File: src/rtl/dmem_arbiter_pkg.sv
// Shared types and constants for the data-memory arbiter.
// Port identifiers, default widths and the read-return tag.
package dmem_arb_pkg;

  localparam int DMEM_AW = 32;
  localparam int DMEM_DW = 32;

  localparam logic PORT_CPU = 1'b0;
  localparam logic PORT_AES = 1'b1;

  typedef struct packed {
    logic vld;
    logic id;
  } rd_tag_t;

endpackage

File: src/rtl/dmem_arbiter_if.sv
// Bus bundle between the two requesters, the arbiter and DataMemory.
// slave = arbiter view, master = requesters plus memory view.
interface dmem_arbiter_if
  import dmem_arb_pkg::*;
#(
  parameter int AW = DMEM_AW,
  parameter int DW = DMEM_DW
);

  logic          req0;
  logic          req1;
  logic          we0;
  logic          we1;
  logic          lock0;
  logic          lock1;
  logic [AW-1:0] addr0;
  logic [AW-1:0] addr1;
  logic [DW-1:0] wdata0;
  logic [DW-1:0] wdata1;
  logic          gnt0;
  logic          gnt1;
  logic          rvalid0;
  logic          rvalid1;
  logic [DW-1:0] rdata0;
  logic [DW-1:0] rdata1;
  logic [AW-1:0] mem_a;
  logic [DW-1:0] mem_wd;
  logic          mem_we;
  logic [DW-1:0] mem_rd;

  modport slave (
    input  req0, req1,
    input  we0, we1,
    input  lock0, lock1,
    input  addr0, addr1,
    input  wdata0, wdata1,
    input  mem_rd,
    output gnt0, gnt1,
    output rvalid0, rvalid1,
    output rdata0, rdata1,
    output mem_a, mem_wd, mem_we
  );

  modport master (
    output req0, req1,
    output we0, we1,
    output lock0, lock1,
    output addr0, addr1,
    output wdata0, wdata1,
    output mem_rd,
    input  gnt0, gnt1,
    input  rvalid0, rvalid1,
    input  rdata0, rdata1,
    input  mem_a, mem_wd, mem_we
  );

endinterface

File: src/rtl/dmem_arbiter_rd_tag_pipe.sv
// Read-return tag delay line matching the memory read latency.
// Tail entry marks which port owns the data now on mem_rd.
module dmem_rd_tag_pipe
  import dmem_arb_pkg::*;
#(
  parameter int READ_LATENCY = 1
) (
  input  logic    clk,
  input  logic    clr_i,
  input  rd_tag_t tag_i,
  output rd_tag_t tag_o
);

  rd_tag_t pipe_q [READ_LATENCY];

  always_ff @(posedge clk) begin
    if (clr_i) begin
      for (int i = 0; i < READ_LATENCY; i++) begin
        pipe_q[i] <= '0;
      end
    end else begin
      pipe_q[0] <= tag_i;
      for (int i = 1; i < READ_LATENCY; i++) begin
        pipe_q[i] <= pipe_q[i-1];
      end
    end
  end

  assign tag_o = pipe_q[READ_LATENCY-1];

endmodule

File: src/rtl/dmem_arbiter.sv
// Two-port round-robin arbiter with locked bursts in front of DataMemory.
// Grants are combinational; read data is steered back by a tag pipe.
module dmem_arbiter
  import dmem_arb_pkg::*;
#(
  parameter int AW           = DMEM_AW,
  parameter int DW           = DMEM_DW,
  parameter int READ_LATENCY = 1,
  parameter int MAX_BURST    = 4
) (
  input  logic          clk,
  input  logic          reset,
  dmem_arbiter_if.slave bus
);

  localparam int            CW   = $clog2(MAX_BURST + 1);
  localparam logic [CW-1:0] BMAX = CW'(MAX_BURST);
  localparam logic [CW-1:0] ONE  = CW'(1);

  logic [1:0]    req;
  logic [1:0]    lock;
  logic [1:0]    we;
  logic [1:0]    gnt;
  logic          sel;
  logic          acc;
  logic          lock_act;
  logic          last_owner_q;
  logic          last_owner_d;
  logic [CW-1:0] burst_cnt_q;
  logic [CW-1:0] burst_cnt_d;
  logic [AW-1:0] addr_sel;
  logic [DW-1:0] wdata_sel;
  rd_tag_t       tag_in;
  rd_tag_t       tag_out;
  logic          rv0;
  logic          rv1;

  assign req  = {bus.req1, bus.req0} & {2{~reset}};
  assign lock = {bus.lock1, bus.lock0};
  assign we   = {bus.we1, bus.we0};

  // Owner keeps priority until the burst hits MAX_BURST beats.
  assign lock_act = (burst_cnt_q != '0)
                  && (burst_cnt_q < BMAX)
                  && req[last_owner_q];

  always_comb begin
    gnt = '0;
    unique case (1'b1)
      lock_act:
        gnt[last_owner_q] = 1'b1;
      (!lock_act && req == 2'b11):
        gnt[~last_owner_q] = 1'b1;
      (!lock_act && req == 2'b01):
        gnt[0] = 1'b1;
      (!lock_act && req == 2'b10):
        gnt[1] = 1'b1;
      default: ;
    endcase
  end

  assign acc = |gnt;
  assign sel = gnt[1];

  assign addr_sel  = sel ? bus.addr1 : bus.addr0;
  assign wdata_sel = sel ? bus.wdata1 : bus.wdata0;

  assign bus.gnt0   = gnt[0];
  assign bus.gnt1   = gnt[1];
  assign bus.mem_a  = acc ? addr_sel : '0;
  assign bus.mem_wd = acc ? wdata_sel : '0;
  assign bus.mem_we = acc & we[sel];

  always_comb begin
    last_owner_d = last_owner_q;
    burst_cnt_d  = '0;
    if (acc) begin
      last_owner_d = sel;
      if (lock[sel]) begin
        if (sel == last_owner_q && lock_act) begin
          burst_cnt_d = burst_cnt_q + ONE;
        end else begin
          burst_cnt_d = ONE;
        end
      end
    end
  end

  always_ff @(posedge clk) begin
    if (reset) begin
      last_owner_q <= PORT_AES;
      burst_cnt_q  <= '0;
    end else begin
      last_owner_q <= last_owner_d;
      burst_cnt_q  <= burst_cnt_d;
    end
  end

  always_comb begin
    tag_in     = '0;
    tag_in.vld = acc & ~we[sel];
    tag_in.id  = sel;
  end

  dmem_rd_tag_pipe #(
    .READ_LATENCY(READ_LATENCY)
  ) u_tag_pipe (
    .clk  (clk),
    .clr_i(reset),
    .tag_i(tag_in),
    .tag_o(tag_out)
  );

  // Data already on mem_rd during reset belongs to a dropped read.
  assign rv0 = tag_out.vld & (tag_out.id == PORT_CPU) & ~reset;
  assign rv1 = tag_out.vld & (tag_out.id == PORT_AES) & ~reset;

  assign bus.rvalid0 = rv0;
  assign bus.rvalid1 = rv1;
  assign bus.rdata0  = rv0 ? bus.mem_rd : '0;
  assign bus.rdata1  = rv1 ? bus.mem_rd : '0;

endmodule

File: src/flat_wrapper.sv
// flat-port wrapper written by rule: the top's interface ports become plain ports
module dmem_arbiter_flat import dmem_arb_pkg::*;
#(
  parameter int AW           = DMEM_AW,
  parameter int DW           = DMEM_DW,
  parameter int READ_LATENCY = 1,
  parameter int MAX_BURST    = 4
)
  (clk, reset, bus_req0, bus_req1, bus_we0, bus_we1, bus_lock0, bus_lock1, bus_addr0, bus_addr1, bus_wdata0, bus_wdata1, bus_mem_rd, bus_gnt0, bus_gnt1, bus_rvalid0, bus_rvalid1, bus_rdata0, bus_rdata1, bus_mem_a, bus_mem_wd, bus_mem_we);
  dmem_arbiter_if #(.AW(AW), .DW(DW)) bus_i ();
  input  logic clk;
  input  logic reset;
  input wire logic [$bits(bus_i.req0)-1:0] bus_req0;
  input wire logic [$bits(bus_i.req1)-1:0] bus_req1;
  input wire logic [$bits(bus_i.we0)-1:0] bus_we0;
  input wire logic [$bits(bus_i.we1)-1:0] bus_we1;
  input wire logic [$bits(bus_i.lock0)-1:0] bus_lock0;
  input wire logic [$bits(bus_i.lock1)-1:0] bus_lock1;
  input wire logic [$bits(bus_i.addr0)-1:0] bus_addr0;
  input wire logic [$bits(bus_i.addr1)-1:0] bus_addr1;
  input wire logic [$bits(bus_i.wdata0)-1:0] bus_wdata0;
  input wire logic [$bits(bus_i.wdata1)-1:0] bus_wdata1;
  input wire logic [$bits(bus_i.mem_rd)-1:0] bus_mem_rd;
  output wire logic [$bits(bus_i.gnt0)-1:0] bus_gnt0;
  output wire logic [$bits(bus_i.gnt1)-1:0] bus_gnt1;
  output wire logic [$bits(bus_i.rvalid0)-1:0] bus_rvalid0;
  output wire logic [$bits(bus_i.rvalid1)-1:0] bus_rvalid1;
  output wire logic [$bits(bus_i.rdata0)-1:0] bus_rdata0;
  output wire logic [$bits(bus_i.rdata1)-1:0] bus_rdata1;
  output wire logic [$bits(bus_i.mem_a)-1:0] bus_mem_a;
  output wire logic [$bits(bus_i.mem_wd)-1:0] bus_mem_wd;
  output wire logic [$bits(bus_i.mem_we)-1:0] bus_mem_we;
  assign bus_i.req0 = bus_req0;
  assign bus_i.req1 = bus_req1;
  assign bus_i.we0 = bus_we0;
  assign bus_i.we1 = bus_we1;
  assign bus_i.lock0 = bus_lock0;
  assign bus_i.lock1 = bus_lock1;
  assign bus_i.addr0 = bus_addr0;
  assign bus_i.addr1 = bus_addr1;
  assign bus_i.wdata0 = bus_wdata0;
  assign bus_i.wdata1 = bus_wdata1;
  assign bus_i.mem_rd = bus_mem_rd;
  assign bus_gnt0 = bus_i.gnt0;
  assign bus_gnt1 = bus_i.gnt1;
  assign bus_rvalid0 = bus_i.rvalid0;
  assign bus_rvalid1 = bus_i.rvalid1;
  assign bus_rdata0 = bus_i.rdata0;
  assign bus_rdata1 = bus_i.rdata1;
  assign bus_mem_a = bus_i.mem_a;
  assign bus_mem_wd = bus_i.mem_wd;
  assign bus_mem_we = bus_i.mem_we;
  dmem_arbiter #(.AW(AW), .DW(DW), .READ_LATENCY(READ_LATENCY), .MAX_BURST(MAX_BURST)) u_core (.clk(clk), .reset(reset), .bus(bus_i));
endmodule
File: config.mk
export PLATFORM = ihp-sg13g2
export DESIGN_NAME = dmem_arbiter_flat
export DESIGN_NICKNAME = d
export VERILOG_FILES = /design/src/rtl/dmem_arbiter_pkg.sv /design/src/rtl/dmem_arbiter_if.sv /design/src/rtl/dmem_arbiter_rd_tag_pipe.sv /design/src/rtl/dmem_arbiter.sv /design/src/flat_wrapper.sv
export SDC_FILE = /design/constraint.sdc
export NUM_CORES = 1
export LEC_CHECK = 0
export BUFFER_PORTS_ARGS = -buffer_cell sg13g2_buf_2
export CAP_MARGIN = 20
export CORE_MARGIN = 25
export CORE_UTILIZATION = 33
export CTS_BUF_LIST = sg13g2_buf_16
export DETAILED_ROUTE_END_ITERATION = 10
export HOLD_SLACK_MARGIN = 0.15
export PLACE_DENSITY_LB_ADDON = 0.3
export SLEW_MARGIN = 5
export SYNTH_ARGS = -nofsm -noshare
export SYNTH_HDL_FRONTEND = slang
export SYNTH_SLANG_ARGS = --single-unit
export TNS_END_PERCENT = 30
File: constraint.sdc
create_clock -name clk -period 1.2 [get_ports clk]
set_input_delay 0.24 -clock clk [delete_from_list [all_inputs] [get_ports clk]]
set_output_delay 0.24 -clock clk [all_outputs]
set_load 0.01 [all_outputs]
Word-level counts from Yosys, hierarchy flattened:

Memories as Yosys holds them, arrays and structs flattened.
Index checks and enable logic that the tools add are counted.

* register bits after elaboration: 4
* RAM bits: 2
* bits of input ports: 168
* output and inout bits: 133
* word-level logic and storage cells: 67
* memories kept: 1

Memories
* u_core.u_tag_pipe.pipe_q: depth 1, width 2, rd ports 1, clocked after Yosys merged registers in 0, write ports 1, line dmem_arbiter_rd_tag_pipe.sv:14 `rd_tag_t pipe_q [READ_LATENCY];`

* $add $sub $neg: 1
* $lt $le $gt $ge: 6
* equal/unequal tests: 4
* multiplexer cells: 24
* bitwise gates (word level): 14
* reductions and logical operators: 14

Operator list (count)
* two-way mux 32 bit: 6
* two-way mux 1 bit: 13
* logical AND 1 bit: 8
* inverter 1 bit: 7
* bitwise AND 1 bit: 6
* < comparator 1 x 2 -> 1 bit, second input constant: 3
* case mux 1 bit (3 select lines): 2
* == test 2 bit, second input constant: 2
* OR reduction 2 bit: 2
* OR reduction 4 bit: 1
* adder 3 x 1 -> 3 bit, second input constant: 1
* < comparator 3 bit, second input constant: 1
* nonzero test 3 bit: 1
* OR reduction 3 bit: 1
* bitwise AND 2 bit: 1
* demux 1 bit (select 1 bit): 2
* == test 2 x 1 -> 1 bit, second input constant: 1
* greater-or-equal comparator 1 bit, second input constant: 2
* two-way mux 2 bit: 1
* == test 1 bit: 1
* logical NOT 1 bit: 1

Longest topological paths before layout:

* word-level depth: 13
* depth in mapped cells: 8
* mapped depth without buffers: 4

By module:

From an unflattened synthesis, not the netlist that was laid out.

* cell total of the unflattened synthesis: 800
* area total of the unflattened synthesis: 8602.1 µm²

By module, submodules not included
* dmem_arbiter: times used 1, cells an instance 795, area each 8478.7 µm²
* dmem_rd_tag_pipe: times used 1, cells an instance 5, area each 123.4 µm²

Worst setup path after synthesis:

Ideal clock, no wire load.

* path type: input-to-output
* start point: input bus_req0
* end point: output bus_mem_a[23]
* arrival: 0.975 ns
* path slack: -0.015 ns
* cell stages on the path: 8
* path through: buf_4 > inv_1 > or4_1 > buf_2 > buf_8 > buf_2 > nand4_1 > a21oi_1

* word-level cells in the longest chain between the ends: 9

Ends and longest elaborated chain
* start: declaration: line flat_wrapper.sv:13 `input wire logic [$bits(bus_i.req0)-1:0] bus_req0;`
* bitwise AND 2 bit *: line dmem_arbiter.sv:38 `assign req = {bus.req1, bus.req0} & {2{~reset}};`
* two-way mux 1 bit (implied by the code) (2 in a row): line dmem_arbiter.sv:45 `&& req[last_owner_q];`
* logical AND 1 bit: line dmem_arbiter.sv:45
* logical NOT 1 bit: line dmem_arbiter.sv:52, dmem_arbiter.sv:54, dmem_arbiter.sv:56
* logical AND 1 bit (on tied branches): line dmem_arbiter.sv:56, dmem_arbiter.sv:52, dmem_arbiter.sv:54
* case mux 1 bit (3 select lines): line dmem_arbiter.sv:49 `unique case (1'b1)`
* two-way mux 32 bit / OR reduction 2 bit (equally long branches): line dmem_arbiter.sv:65, dmem_arbiter.sv:62
* two-way mux 32 bit *: line dmem_arbiter.sv:70 `assign bus.mem_a = acc ? addr_sel : '0;`
* end: declaration: line flat_wrapper.sv:30 `output wire logic [$bits(bus_i.mem_a)-1:0] bus_mem_a;`

Mark *: on every way between the ends. The rest lies on a longest branch, timed or not. The select of a mux whose other input is x is not followed.

Worst setup path after layout:

* start point: register u_core.burst_cnt_q[0]
* end point: output bus_mem_a[1]

* word-level cells in the longest chain between the ends: 8

Ends and longest elaborated chain
* start: declaration: line dmem_arbiter.sv:29 `logic [CW-1:0] burst_cnt_q;`
* start signal: assignment: line dmem_arbiter.sv:95 `burst_cnt_q <= burst_cnt_d;`
* < comparator 3 bit / nonzero test 3 bit (equally long branches): line dmem_arbiter.sv:44, dmem_arbiter.sv:43
* logical AND 1 bit *: line dmem_arbiter.sv:44 `&& (burst_cnt_q < BMAX)`
* logical AND 1 bit *: line dmem_arbiter.sv:45
* logical NOT 1 bit: line dmem_arbiter.sv:52, dmem_arbiter.sv:54, dmem_arbiter.sv:56
* logical AND 1 bit (on tied branches): line dmem_arbiter.sv:56, dmem_arbiter.sv:52, dmem_arbiter.sv:54
* case mux 1 bit (3 select lines): line dmem_arbiter.sv:49
* two-way mux 32 bit / OR reduction 2 bit (equally long branches): line dmem_arbiter.sv:65, dmem_arbiter.sv:62
* two-way mux 32 bit *: line dmem_arbiter.sv:70

Mark *: on every way between the ends. The rest lies on a longest branch, timed or not.

==> flow_summary.ini <==
[pwr]
post-layout-total-power_mw = 1.73
peakVddDrop_mv = 1.91
cellLeakagePower_nw = 266
powerDensity_nw_per_um2 = 209

[place]
buffer_ports.inserted = 300
place.gp.congestion = 0.615
dpl_cell_area_um2 = 7390
placement.setup.worst_slack_ps = -296
placed_cells = 735
dpl.hpwl_mm = 19.8

[routing]
wl_metal3_mm = 9.58
wl_metal2_mm = 12.3
routed-wl-metal4_mm = 1.01
vias_per_cell = 5.90
detailedRoute.firstIterationViolations = 371
routed-via-count = 4446
post-route-drc-count = 0
dr_wl_cell_um = 30.4
antenna_violating_nets_post_route = 0
dr.pass1.iters = 4
wl_mm = 22.9

[worst_setup_path]
worstReg2RegEnd = u_core.burst_cnt_q[1]
crit-reg2reg-launch = u_core.burst_cnt_q[0]
rr_worst_depth = 7
crit_path_start_kind = register
end_kind = output pin
timing.critical_path.fanout_max = 4
cp_data_required_time_ps = 960
crit_end = bus_mem_a[1]
r2r_setup_slack_ps = 80
startpoint = u_core.burst_cnt_q[0]
worst-setup-path-type = reg2out
critPathArrivalTime_ps = 1190

[min_path]
worst_hold_path_type = in2reg

[synthesis]
synth.cell_area_um2 = 3820
cells_after_synthesis = 369
yosysSeqAreaShare = 0.0769
yosysUniqueCellTypes = 25
synth_seq_cells = 6
ys_warn_count = 1
syn_avg_cell_area_um2 = 10.4

[timing]
rsz0062_at_grt = true
max_slew_margin = 0.915
hold_viol_final = 0
timing.final.crit_period_ps = 1430
layout_setup_ws_ps = -230
slew_viol_final = 0
worst_pin_slew_ps = 213
setup_viol = 67
fanout_violations = 0
layout_worst_path_cycle_share = 1.19
final.setup_skew_ps = 0.758
maxClockFrequency_ghz = 0.699

[global_routing]
first_global_vias = 4200
grt_antenna_before_repair = 0
grt_first_pass_wirelength_mm = 31.3
global_route.usage.total = 0.114
largest_net_degree_at_the_start_of_global_routing = 9
grt-ovfl-total = 0

[floorplan]
die_height_um = 158
fp.coreArea_um2 = 11300
core.rowCount = 28
initial_core_util = 0.337
well_tap_count = 0
die_outline_area_um2 = 24800
pin_count = 301
fp.dieW_um = 158

[final_layout]
num-fill-cells = 597
diodes = 0
final_core_util = 0.731
drive_above_1_share = 0.519
multi_input_comb_area_um2 = 3000
sequential_cell_area_um2 = 299
design_area_um2 = 8280
final_cells = 754
fin_nets = 924
syn_to_final_growth_pct = 117

[flow_run]
cap_violations = 0

[clock_network]
post_cts_hold_buffer_count = 0
cts_root_buffer = buf_16
cts_inserted_buffers = 3
ctsHtreeMaxLevel = 1
clock_sinks = 6
cts-root-to-sink-buffers = 2
clkSlewWorstSetupHoldPaths_ps = 20
worstSkewPairLatency_ps = 120
tritoncts = built

[run_status]
violations = negative setup slack
run_status = finished with violations
[Yosys cell counts]
master	count	area [um2]
and4_1	3	43.5
mux2_1	1	18.1
buf_8	2	47.2
nand3_1	1	9.07
nor2_2	1	10.9
xnor2_1	1	14.5
nor2b_1	1	9.07
and3_1	1	12.7
and2_1	65	590
nand2_1	1	7.26
buf_2	13	118
buf_4	2	29.0
nor3_1	1	9.07
a221oi_1	1	14.5
buf_1	46	334
or2_1	1	9.07
a21oi_1	70	635
dfrbpq_1	6	294
tiehi	1	7.26
o21ai_1	4	36.3
or4_1	1	14.5
nand3b_1	2	25.4
nand4_1	136	1480
xor2_1	1	14.5
inv_1	7	38.1
[flip-flops by register name, indices dropped and copies added, names as in the netlist]
register	flops
u_core.last_owner_q	1
u_core.burst_cnt_q	3
u_core.u_tag_pipe.pipe_q	2
[per-layer routing]
| metal | up-vias | global-route usage | share of wire |
|---|---|---|---|
| Metal1 | 2182 | - | - |
| Metal2 | 2080 | 0.296 | 0.54 |
| Metal3 | 182 | 0.170 | 0.42 |
| Metal4 | 2 | 0.00448 | 0.044 |
| Metal5 | - | 0 | 0.00026 |
[worst min-delay path by stage]
| stage | endpoint | startpoint | depth (start not counted) |
|---|---|---|---|
| detailed placement | u_core.burst_cnt_q[2] | u_core.burst_cnt_q[0] | 4 |
| global route | u_core.u_tag_pipe.pipe_q[0][1] | bus_we0 | 4 |
| global placement | u_core.burst_cnt_q[2] | u_core.burst_cnt_q[0] | 4 |
| floorplan | u_core.burst_cnt_q[0] | u_core.burst_cnt_q[0] | 1 |
| finish | u_core.burst_cnt_q[0] | bus_lock1 | 3 |
| CTS | u_core.burst_cnt_q[0] | bus_lock0 | 3 |
[layout by cell type, fill, tap and decap left out, types with 3 or more instances in the layout]
| cell type | instances |
|---|---|
| a21oi_1 | 62 |
| a21oi_2 | 8 |
| and2_1 | 65 |
| and4_1 | 3 |
| buf_1 | 65 |
| buf_16 | 15 |
| buf_2 | 328 |
| buf_4 | 6 |
| buf_8 | 29 |
| dfrbpq_1 | 3 |
| dfrbpq_2 | 3 |
| inv_1 | 7 |
| nand4_1 | 136 |
| o21ai_1 | 4 |
| tiehi | 6 |
[cell families (layout without fill, tap and decap cells)]
logic type / after synthesis / in the layout / synth area share
XOR/XNOR: 2 / 2 / 0.00760
flip-flops: 6 / 6 / 0.0769
AO/OA/AOI/OAI: 75 / 75 / 0.179
buffers and inverters: 70 / 450 / 0.148
multiplexers: 1 / 1 / 0.00475
AND/OR/NAND/NOR: 214 / 214 / 0.581
other: 1 / 6 / 0.00190
[area by class of cell]
type                            instances  share of cell area
Sequential cell                         6              0.0362
Inverter                                7             0.00460
Multi-Input combinational cell        292               0.362
Clock buffer                            3              0.0164
Tie cell                                6             0.00526
Timing Repair Buffer                  440               0.575
[metrics by stage]
step	setup TNS, ps	hold WS (ps)
detailed placement	-9860	410
floorplan	0	325
global route	-14650	367
finish	-9870	347
CTS	-10560	345
global placement	-6730	412
[critical path: stages, from the launching register on]
cell,delay (ps)
dfrbpq_2,190
nor2_2,60
o21ai_1,120
buf_4,150
buf_2,90
buf_2,80
nand4_1,130
a21oi_1,130
buf_2,120
[timing repair]
item,4_1_cts,5_1_grt
pin swaps,138,49
gates resized for setup,38,36
setup buffers,11,5
endpoints found under the setup margin,78,106
[power by group]
part	internal, mW	switching, mW
Clock	0.363	0.0839
Sequential	0.280	0.00477
Combinational	0.546	0.448
Note: power is estimated with default switching activity, not from simulation.
